This design was run with modified .lib files in place of the original ASAP7 PDK's. Gate delays, capacitances and power were changed (see the excerpt below), so these are not the results of the original ASAP7. The PDK's .lef, .gds and wire RC files are unchanged.

$ cat src/rtl/ucsbece154a_runchk_cmp.sv
// One-channel masked compare: flags a mismatch only when the channel is enabled.
module ucsbece154a_runchk_cmp #(
    parameter int WIDTH = 32
) (
    input  logic [WIDTH-1:0] watch,
    input  logic [WIDTH-1:0] expected,
    input  logic             check_en,
    output logic             mismatch
);

    assign mismatch = check_en && (watch != expected);

endmodule

$ cat config.mk
export PLATFORM = asap7
export DESIGN_NAME = ucsbece154a_runchk_cmp
export DESIGN_NICKNAME = d
export VERILOG_FILES = /design/src/rtl/ucsbece154a_runchk_cmp.sv
export SDC_FILE = /design/constraint.sdc
export NUM_CORES = 1
export LEC_CHECK = 0
export ABC_AREA = 0
export BUFFER_PORTS_ARGS = -buffer_cell BUFx2_ASAP7_75t_R
export CORE_MARGIN = 1
export CORE_UTILIZATION = 35
export CORNER = TC
export DETAILED_ROUTE_END_ITERATION = 6
export PLACE_DENSITY = 0.95
export SETUP_SLACK_MARGIN = 2.0
export SYNTH_ARGS = -nofsm -noshare
export SYNTH_HDL_FRONTEND = slang
export SYNTH_SLANG_ARGS = --single-unit
export TC_NLDM_LIB_FILES = /design/modified/asap7sc7p5t_AO_RVT_TT_nldm_211120.lib /design/modified/asap7sc7p5t_INVBUF_RVT_TT_nldm_220122.lib /design/modified/asap7sc7p5t_OA_RVT_TT_nldm_211120.lib /design/modified/asap7sc7p5t_SIMPLE_RVT_TT_nldm_211120.lib /design/modified/asap7sc7p5t_SEQ_RVT_TT_nldm_220123.lib
$ cat constraint.sdc
# times in ps, capacitances in fF
create_clock -name vclk -period 220
set_clock_uncertainty 20 [all_clocks]
set_input_delay 11 -clock vclk [all_inputs]
set_output_delay 11 -clock vclk [all_outputs]
set_load 3 [all_outputs]
$ cat asap7_excerpts/config.mk
# From asap7/config.mk (excerpt)
# The design's config.mk overrides what is set with ?=.
export DONT_USE_CELLS          = *x1p*_ASAP7* *xp*_ASAP7*
export DONT_USE_CELLS          += SDF* ICG*
export PLACE_DENSITY ?= 0.60
export MIN_ROUTING_LAYER       ?= M2
export MIN_CLK_ROUTING_LAYER   ?= M4
export MAX_ROUTING_LAYER       ?= M7
$ cat asap7_excerpts/tech.lef
# From asap7/lef/asap7_tech_1x_201209.lef (excerpt)
LAYER M1
  TYPE ROUTING ;
  DIRECTION VERTICAL ;
  PITCH 0.036 ;
  WIDTH 0.018 ;
END M1
LAYER M2
  TYPE ROUTING ;
  DIRECTION HORIZONTAL ;
  WIDTH 0.018 ;
  PITCH 0.045 0.036 ;
END M2
LAYER M3
  TYPE ROUTING ;
  DIRECTION VERTICAL ;
  PITCH 0.036 ;
  WIDTH 0.018 ;
END M3
LAYER M4
  TYPE ROUTING ;
  DIRECTION HORIZONTAL ;
  PITCH 0.048 ;
  WIDTH 0.024 ;
END M4
LAYER M5
  TYPE ROUTING ;
  DIRECTION VERTICAL ;
  PITCH 0.048 ;
  WIDTH 0.024 ;
END M5
LAYER M6
  TYPE ROUTING ;
  DIRECTION HORIZONTAL ;
  PITCH 0.064 ;
  WIDTH 0.032 ;
END M6
LAYER M7
  TYPE ROUTING ;
  DIRECTION VERTICAL ;
  PITCH 0.064 ;
  WIDTH 0.032 ;
  TYPE ROUTING ;
  DIRECTION VERTICAL ;
END M7
# From asap7/lef/asap7sc7p5t_28_R_1x_220121a.lef (excerpt)
SITE asap7sc7p5t
  CLASS CORE ;
  SIZE 0.054 BY 0.270 ;
END asap7sc7p5t
$ cat asap7_excerpts/setRC.tcl
# From asap7/setRC.tcl (excerpt)
# kohm/um and fF/um, for estimates until the routed wires are extracted.
set_layer_rc -layer M2 -resistance 4.62311E-02 -capacitance 1.84542E-01
set_layer_rc -layer M3 -resistance 3.63251E-02 -capacitance 1.53955E-01
set_layer_rc -layer M4 -resistance 2.03083E-02 -capacitance 1.89434E-01
set_layer_rc -layer M5 -resistance 1.93005E-02 -capacitance 1.71593E-01
set_layer_rc -layer M6 -resistance 1.18619E-02 -capacitance 1.76146E-01
set_layer_rc -layer M7 -resistance 1.25311E-02 -capacitance 1.47030E-01
set_wire_rc -signal -resistance 3.23151E-02 -capacitance 1.73323E-01
set_wire_rc -clock -resistance 5.13971E-02 -capacitance 1.44549E-01
$ cat asap7_excerpts/modified/cells.lib
/* modified .lib: these are not the original PDK's values */
/* Excerpt of the modified library that the flow read. Cells: for some kinds of gate, the type with
   the most instances after synthesis of the first run. It also covers part of the worst setup path
   after synthesis of the first run. Delay tables are given for some arcs of that path, cut to the
   rows and columns near its slews and loads. Of an arc's conditions, only those that set its delay
   on the path are kept. Further tables are examples, with their first few index points only.
   Everything else is left out. */
/* /design/modified/asap7sc7p5t_SIMPLE_RVT_TT_nldm_211120.lib (modified) */
library (asap7sc7p5t_SIMPLE_RVT_TT_nldm_211120) {
  delay_model : table_lookup;
  capacitive_load_unit (1,ff);
  leakage_power_unit : "1pW";
  time_unit : "1ps";
  voltage_unit : "1V";
  input_threshold_pct_fall : 50;
  input_threshold_pct_rise : 50;
  nom_voltage : 0.7;
  output_threshold_pct_fall : 50;
  output_threshold_pct_rise : 50;
  slew_lower_threshold_pct_fall : 10;
  slew_lower_threshold_pct_rise : 10;
  slew_upper_threshold_pct_fall : 90;
  slew_upper_threshold_pct_rise : 90;
  lu_table_template (delay_template_7x7_x1) {
    variable_1 : input_net_transition;
    variable_2 : total_output_net_capacitance;
  }
  power_lut_template (power_template_7x7_x1) {
    variable_1 : input_transition_time;
    variable_2 : total_output_net_capacitance;
  }
  cell (AND2x4_ASAP7_75t_R) {
    area : 0.1458;
    leakage_power () {
      value : 182.74;
    }
    pin (Y) {
      direction : output;
      function : "(A * B)";
      timing () {
        related_pin : "B";
        timing_sense : positive_unate;
        timing_type : combinational;
        cell_fall (delay_template_7x7_x1) {
          index_1 ("10, 20, 40");
          index_2 ("2.88, 5.76");
          values ( \
            "15.9625, 18.4148", \
            "18.8682, 21.3153", \
            "23.9286, 26.4263" \
          );
        }
      }
      internal_power () {
        related_pin : "B";
        rise_power (power_template_7x7_x1) {
          index_1 ("5, 10, 20");
          index_2 ("2.88, 5.76, 11.52");
          values ( \
            "0.250428, 0.262493, 0.274048", \
            "0.244893, 0.256212, 0.267859", \
            "0.237206, 0.245684, 0.256316" \
          );
        }
      }
    }
    pin (A) {
      direction : input;
      capacitance : 0.675061;
      rise_capacitance : 0.675061;
      fall_capacitance : 0.660092;
    }
    pin (B) {
      direction : input;
      capacitance : 0.651035;
      rise_capacitance : 0.650397;
      fall_capacitance : 0.651035;
    }
  }
  cell (OR4x1_ASAP7_75t_R) {
    area : 0.10206;
    leakage_power () {
      value : 44.4134;
    }
    pin (Y) {
      direction : output;
      function : "(A) + (B) + (C) + (D)";
      timing () {
        related_pin : "D";
        timing_sense : positive_unate;
        timing_type : combinational;
        cell_fall (delay_template_7x7_x1) {
          index_1 ("10, 20");
          index_2 ("0.72, 1.44, 2.88");
          values ( \
            "41.4531, 45.9171, 53.1748", \
            "43.5039, 47.9909, 55.2478" \
          );
        }
      }
      internal_power () {
        related_pin : "D";
        rise_power (power_template_7x7_x1) {
          index_1 ("5, 10");
          index_2 ("0.72, 1.44");
          values ( \
            "0.0856137, 0.0891362", \
            "0.0828772, 0.0862314" \
          );
        }
      }
    }
    pin (A) {
      direction : input;
      capacitance : 0.387514;
      rise_capacitance : 0.387514;
      fall_capacitance : 0.385124;
    }
    pin (B) {
      direction : input;
      capacitance : 0.358706;
      rise_capacitance : 0.351698;
      fall_capacitance : 0.358706;
    }
    pin (C) {
      direction : input;
      capacitance : 0.356055;
      rise_capacitance : 0.349069;
      fall_capacitance : 0.356055;
    }
    pin (D) {
      direction : input;
      capacitance : 0.368701;
      rise_capacitance : 0.360615;
      fall_capacitance : 0.368701;
    }
  }
  cell (OR5x1_ASAP7_75t_R) {
    area : 0.11664;
    pin (Y) {
      direction : output;
      function : "(A) + (B) + (C) + (D) + (E)";
      timing () {
        related_pin : "A";
        timing_sense : positive_unate;
        timing_type : combinational;
        cell_fall (delay_template_7x7_x1) {
          index_1 ("10, 20, 40");
          index_2 ("0.72, 1.44");
          values ( \
            "41.3547, 46.3451", \
            "43.6328, 48.6303", \
            "49.571, 54.3815" \
          );
        }
      }
    }
    pin (A) {
      direction : input;
      capacitance : 0.33583;
      rise_capacitance : 0.33583;
      fall_capacitance : 0.334943;
    }
    pin (B) {
      direction : input;
      capacitance : 0.305284;
      rise_capacitance : 0.297801;
      fall_capacitance : 0.305284;
    }
    pin (C) {
      direction : input;
      capacitance : 0.304204;
      rise_capacitance : 0.296507;
      fall_capacitance : 0.304204;
    }
    pin (D) {
      direction : input;
      capacitance : 0.304613;
      rise_capacitance : 0.297077;
      fall_capacitance : 0.304613;
    }
    pin (E) {
      direction : input;
      capacitance : 0.328864;
      rise_capacitance : 0.320781;
      fall_capacitance : 0.328864;
    }
  }
  cell (XOR2x2_ASAP7_75t_R) {
    area : 0.16038;
    leakage_power () {
      value : 169.899;
    }
    pin (Y) {
      direction : output;
      function : "(A * !B) + (!A * B)";
      timing () {
        related_pin : "B";
        timing_sense : negative_unate;
        timing_type : combinational;
        when : "A";
        cell_fall (delay_template_7x7_x1) {
          index_1 ("5, 10");
          index_2 ("1.44, 2.88");
          values ( \
            "32.7074, 36.3988", \
            "34.1313, 37.814" \
          );
        }
      }
      internal_power () {
        related_pin : "B";
        when : "!A";
        rise_power (power_template_7x7_x1) {
          index_1 ("5, 10");
          index_2 ("1.44, 2.88");
          values ( \
            "0.259457, 0.267571", \
            "0.255785, 0.264348" \
          );
        }
      }
    }
    pin (A) {
      direction : input;
      capacitance : 0.856378;
      rise_capacitance : 0.780407;
      fall_capacitance : 0.856378;
    }
    pin (B) {
      direction : input;
      capacitance : 0.903989;
      rise_capacitance : 0.903989;
      fall_capacitance : 0.896833;
    }
  }
}
(results with the modified .lib)
Yosys cells after proc, flatten, opt, wreduce, memory -nomap -nowiden
Cells that the tools add are included.
{"block": "classes", "n_eq_ne": 1, "reduce_logical": 1}
{"cell": "inequality test 32 bit", "count": 1}
{"cell": "logical AND 1 bit", "count": 1}
{"block": "totals", "register_bits": 0, "in_bits": 65}

Depth between registers and ports, before layout
Gate-level depths: netlist of the first run.
{"block": "depth", "word_depth": 2, "ltp_mapped": 5, "depth_no_buf": 5}

Worst setup path before layout of the first run
Ideal clock, no wire load.
{"block": "synth_path", "kind": "in2out", "from": "input port expected[13]", "to": "output port mismatch", "t_arrival_ps": 177.6, "slack_ps": 11.4, "stages": 5, "path_cell_list": "XOR2x2 > OR4x1 > OR5x1 > OR4x1 > AND2x4"}
{"block": "synth_between", "elab_chain_len": 2}
{"element": "from (decl)", "line_no": "6", "rtl": "input logic [WIDTH-1:0] expected,"}
{"element": "inequality test 32 bit", "line_no": "11", "rtl": "assign mismatch = check_en && (watch != expected);"}
{"element": "logical AND 1 bit", "line_no": "11"}
{"element": "to (decl)", "line_no": "8", "rtl": "output logic mismatch"}
Every way passes these cells.

Final worst setup path of the first run
{"block": "layout_path", "from": "input port watch[12]", "to": "output port mismatch"}
{"block": "layout_between", "elab_chain_len": 2}
{"element": "from (decl)", "line_no": "5", "rtl": "input logic [WIDTH-1:0] watch,"}
{"element": "inequality test 32 bit", "line_no": "11"}
{"element": "logical AND 1 bit", "line_no": "11"}
Every way passes these cells.

Use of the excerpt's cells after synthesis of the first run
{"lib_cell": "XOR2x2", "count": 32, "area_um2": 5.132}
{"lib_cell": "OR4x1", "count": 5, "area_um2": 0.510}
{"lib_cell": "OR5x1", "count": 4, "area_um2": 0.467}
{"lib_cell": "AND2x4", "count": 1, "area_um2": 0.146}
{"lib_cell": "total", "count": 42, "area_um2": 6.255}

Worst setup path after synthesis of the first run, arc by arc
Ideal clock, no wire load.
{"block": "synth_path_start", "kind": "in2out", "input_arrival_ps": 11.0}
{"lib_cell": "XOR2x2", "pins": "B to Y", "edges": "rise to fall", "input_transition_ps": 0.0, "output_load_fF": 0.37, "arc_delay_ps": 28.5, "t_out_ps": 39.5}
{"lib_cell": "OR4x1", "pins": "D to Y", "edges": "fall to fall", "input_transition_ps": 10.3, "output_load_fF": 0.33, "arc_delay_ps": 39.1, "t_out_ps": 78.7}
{"lib_cell": "OR5x1", "pins": "A to Y", "edges": "fall to fall", "input_transition_ps": 12.4, "output_load_fF": 0.37, "arc_delay_ps": 39.5, "t_out_ps": 118.1}
{"lib_cell": "OR4x1", "pins": "D to Y", "edges": "fall to fall", "input_transition_ps": 14.9, "output_load_fF": 0.65, "arc_delay_ps": 42.0, "t_out_ps": 160.1}
{"lib_cell": "AND2x4", "pins": "B to Y", "edges": "fall to fall", "input_transition_ps": 14.9, "output_load_fF": 3.00, "arc_delay_ps": 17.5, "t_out_ps": 177.6}
{"block": "synth_capture", "t_arrival_ps": 177.6, "t_required_ps": 189.0, "slack_ps": 11.4}

(results with the modified .lib)
==> impl_metrics.ini, run 1 <==
[critical_path]
critPathTopFamily = simple AND/OR/NAND/NOR gates
crit_fanout = 1
crit_slowest_cell = OR5x1
path_cells = BUFx6f -> XOR2x2 -> OR4x1 -> OR5x1 -> OR4x1 -> AND2x4 -> BUFx6f
max_stage_delay_ps = 44
crit_type = in -> out
cp.required_ps = 189
cp.arrival_ps = 228
start_kind = input port
path_buf_inv = 2
cp-end-kind = output port

[drt]
wirelength_um = 215
wl_per_cell_um = 1.56
drt_iter0_drc = 0
m3RoutedLength_um = 85
post-route-drc-count = 0
ant_nets = 0
drt_pre_antenna_iters = 1
wl_m2_um = 55
dr_wl_m4_um = 39
dr_total_vias = 703
drt-vias-per-instance = 5.09

[cells_and_area]
final-seq-area_um2 = 0
fin_area_um2 = 13.1
area_growth_pct = 109
antennaDiodeCount = 0
drive_gt1_frac = 0.917
nClkBuffers = 0
nets = 175
seq_cell_count = 0

[sta]
finalCriticalPeriod_ps = 259
finalSetupViolations = 1
hold_viol = 0
max_slew.worst_pin.slew_ps = 19.1
setup_slack_ps = -38.6
fmax_mhz = 3870
maxSlewViolCount = 0
rsz0062_at_grt = true
tns_ps = -38.6
fin_crit_sh = 1.18
slew-limit-headroom = 0.940

[floorplan]
die_area_um2 = 38.8
core.rowCount = 15
start_util = 0.371
die_h_um = 6.23
io_pins = 66
dieWidth_um = 6.23
core_area_um2 = 16.8

[worst_hold_path]
hold_depth = 3
min-delay-start = check_en
hold_end = mismatch
hp-class = in -> out

[power_and_ir_drop]
ir_drop_v = 0.00135
leakagePower_uw = 0.00625
p_seq_frac = 0
comb_power_share = 1.000
netSwitchingFraction = 0.172
switchingPower_uw = 11.4
power.density_nw_per_um2 = 5080
p_int_uw = 55.0
clkPwrFrac = 0

[flow_run]
drv_cap = 0

[yosys]
syn-num-nets = 107
synth_area_leader_cell = XOR2x2
yosys.area.top_type_share = 0.821
synth_most_common_cell = XOR2x2
yosysWarnings = 1
netlist_top_cells_count = XOR2x2, OR4x1, OR5x1
ys_top_cells_by_area = XOR2x2, OR4x1, OR5x1
netlist_area_um2 = 6.26
yosys.cell_types.count = 4
yosysSeqAreaShare = 0
syn_area_per_cell_um2 = 0.149
syn_inst = 42

[run_status]
status = finished, violations left
violations = negative setup slack

[grt]
grt_pass1_vias = 820
grt_max_degree = 2
grt_usage = 0.0660
grt_pass1_wl_um = 312
grt-ovfl-total = 0

[clock_tree]
cts_hold_buf = 0
cts_setup_buffers = 0

[placement]
dpl_cell_area_um2 = 11.9
io_buffers = 66
hpwl_um = 192
gp_congestion = 0.483
[cell type report]
cell class,instances,area [um^2]
Fill cell,101,3.78
Multi-Input combinational cell,42,6.25
Timing Repair Buffer,66,5.93
Tap cell,30,0.875
[kinds of logic (layout without fill, tap and decap cells)]
group | after synthesis | after routing | synth area share
XOR/XNOR | 32 | 32 | 0.821
AND/OR/NAND/NOR | 10 | 10 | 0.179
buffers and inverters | 0 | 66 | 0
[how the worst max path moves through the flow]
| stage | to | depth (start not counted) | slack [ps] | startpoint |
|---|---|---|---|---|
| after detailed placement | mismatch | 7 | -48 | expected[2] |
| final | mismatch | 7 | -39 | watch[12] |
| after global placement | mismatch | 7 | -47 | expected[13] |
| after CTS | mismatch | 7 | -39 | watch[1] |
| after floorplan | mismatch | 5 | 11 | expected[13] |
| after global routing | mismatch | 7 | -42 | expected[12] |
[metrics by stage]
step	hold slack (ps)	worst slack, ps	utilization	total power [uW]	instances
detailed placement	64.1	-48.0	0.709	59.0	138
global placement	64.0	-47.3	0.709	58.0	138
floorplan	16.1	11.4	-	32.1	42
CTS	55.0	-38.8	0.758	64.5	138
global route	57.0	-42.1	0.776	68.2	138
finish	56.1	-38.6	0.776	66.4	138
[power by group through the flow]
stage	Clock [uW]	Sequential (uW)	Combinational [uW]
floorplan	0	0	32.1
global placement	0	0	58.0
detailed placement	0	0	59.0
CTS	0	0	64.5
global route	0	0	68.2
finish	0	0	66.4
[cells in the final DEF, fill, tap and decap left out]
cell type	instances
BUFx6f	7
OR4x1	5
XOR2x2	32
AND2x4	1
OR5x1	4
BUFx12f	2
BUFx3	1
BUFx2	51
BUFx4f	5
[layer usage]
metal  share of wire  track usage  up-vias
M6                 0            0        0
M2              0.26        0.104      326
M7                 0            0        -
M1                 -            -      280
M3              0.40        0.134       66
M5              0.16       0.0523        0
M4              0.18       0.0359       31
[repair_timing]
| action | CTS | global route |
|---|---|---|
| setup endpoints to repair | 1 | 1 |
| cloned | 0 | 0 |
| resized for setup | 32 | 8 |
| pin swaps | 13 | 7 |
Power figures use the tool's default switching activity.
==> run 2: changes to the inputs <==
--- a/config.mk
+++ b/config.mk
@@ -7,8 +7,10 @@
 export LEC_CHECK = 0
 export ABC_AREA = 0
 export BUFFER_PORTS_ARGS = -buffer_cell BUFx2_ASAP7_75t_R
+export CELL_PAD_IN_SITES_DETAIL_PLACEMENT = 1
+export CELL_PAD_IN_SITES_GLOBAL_PLACEMENT = 2
 export CORE_MARGIN = 1
-export CORE_UTILIZATION = 35
+export CORE_UTILIZATION = 17
 export CORNER = TC
 export DETAILED_ROUTE_END_ITERATION = 6
 export PLACE_DENSITY = 0.95
(results with the modified .lib)
==> impl_metrics.ini, run 2 (synthesized netlist as in run 1, its figures left out) <==
[grt]
grt_usage = 0.0475
grt_max_degree = 2
grt-ovfl-total = 0
grt_pass1_wl_um = 393
grt_pass1_vias = 823

[sta]
fmax_mhz = 3900
finalCriticalPeriod_ps = 256
hold_ws_ps = 55.6
finalSetupViolations = 1
slew-limit-headroom = 0.944
max_slew.worst_pin.slew_ps = 18.0
fin_crit_sh = 1.16
setup_slack_ps = -36.2
tns_ps = -36.2
rsz0062_at_grt = true
hold_viol = 0
maxSlewViolCount = 0

[critical_path]
start_kind = input port
cp-end-kind = output port
path_cells = BUFx6f -> XOR2x2 -> OR4x1 -> OR5x1 -> OR4x1 -> AND2x4 -> BUFx6f
cp.arrival_ps = 225
cp-startpoint = watch[12]
cp.required_ps = 189
crit_type = in -> out
max_stage_delay_ps = 45
crit_fanout = 1
crit_slowest_cell = OR5x1

[worst_hold_path]
min-delay-start = check_en
hold_depth = 3
hold_end = mismatch
hp-class = in -> out

[power_and_ir_drop]
leakagePower_uw = 0.00643
ir_drop_v = 0.000695
power.density_nw_per_um2 = 4970

[floorplan]
core.rowCount = 22
dieWidth_um = 8.07
core_area_um2 = 35.6
die_h_um = 8.07
start_util = 0.176
io_pins = 66
die_area_um2 = 65.0

[placement]
place_inst = 152
dpl_cell_area_um2 = 12.3
dp_slack_ps = -49.5
hpwl_um = 236
io_buffers = 66
gp_congestion = 0.549

[cells_and_area]
nClkBuffers = 0
antennaDiodeCount = 0
drive_gt1_frac = 0.917
fin_cells = 152
final_common_cell = BUFx2
area_growth_pct = 118
fin_area_um2 = 13.6
final_cell_mix = BUFx2, XOR2x2, BUFx6f
nets = 175
final-seq-area_um2 = 0
seq_cell_count = 0

[drt]
drt_pre_antenna_iters = 2
dr_wl_m4_um = 30
post-route-drc-count = 0
wirelength_um = 245
ant_nets = 0
drt-vias-per-instance = 4.45
drt_iter0_drc = 5
wl_m2_um = 78
dr_total_vias = 676
m3RoutedLength_um = 104
wl_per_cell_um = 1.61

[run_status]
status = finished, violations left
violations = negative setup slack

[flow_run]
drv_cap = 0

[clock_tree]
cts_hold_buf = 0
[run 2: cell types whose count changed in the layout (fill, tap and decap cells not counted)]
cell | previous run | this run
BUFx2 | 51 | 43
BUFx4f | 5 | 2
BUFx3 | 1 | 8
BUFx12f | 2 | 1
BUFx6f | 7 | 12
[run 2: final cells by class]
| class | instances | area [um^2] |
|---|---|---|
| fillers | 228 | 22.0 |
| multi-input cells | 42 | 6.25 |
| repair buffers | 66 | 6.08 |
| well taps | 44 | 1.28 |
[run 2: layer usage]
metal | GRT usage | part of all wire | up-vias
M2 | 0.0824 | 0.32 | 294
M3 | 0.0952 | 0.42 | 74
M4 | 0.0245 | 0.12 | 28
M7 | 0 | 0 | -
M1 | - | - | 280
M5 | 0.0317 | 0.13 | 0
M6 | 0 | 0 | 0
[run 2: worst max path at each step]
stage          endpoint  slack [ps]  depth (start not counted)
3_3_place_gp   mismatch         -50                          7
2_1_floorplan  mismatch          11                          5
4_1_cts        mismatch         -41                          7
3_5_place_dp   mismatch         -49                          7
6_report       mismatch         -36                          7
5_1_grt        mismatch         -42                          7
[run 2: worst max-delay path: cells and delay by family]
family | cells | cell delay (ps)
xor gates and xnor gates | 1 | 31
buffers and inverters | 2 | 40
and+or+nand+nor | 4 | 143
[run 2: metrics by stage]
step / total power (uW) / utilization
after floorplan: 32.1 / -
after global placement: 58.5 / 0.347
after detailed placement: 59.2 / 0.347
after CTS: 65.3 / 0.371
after global routing: 69.7 / 0.382
final: 67.6 / 0.382
[run 2: repair_timing]
action	4_1_cts	5_1_grt
endpoints found under the setup margin	1	1
resized for setup	34	18
pin swaps	13	10
setup buffers	0	0
[run 2: power by group]
part	switching (uW)	internal, uW	total (uW)
sequential	0	0	0
combinational	11.3	56.4	67.6
clock	0	0	0
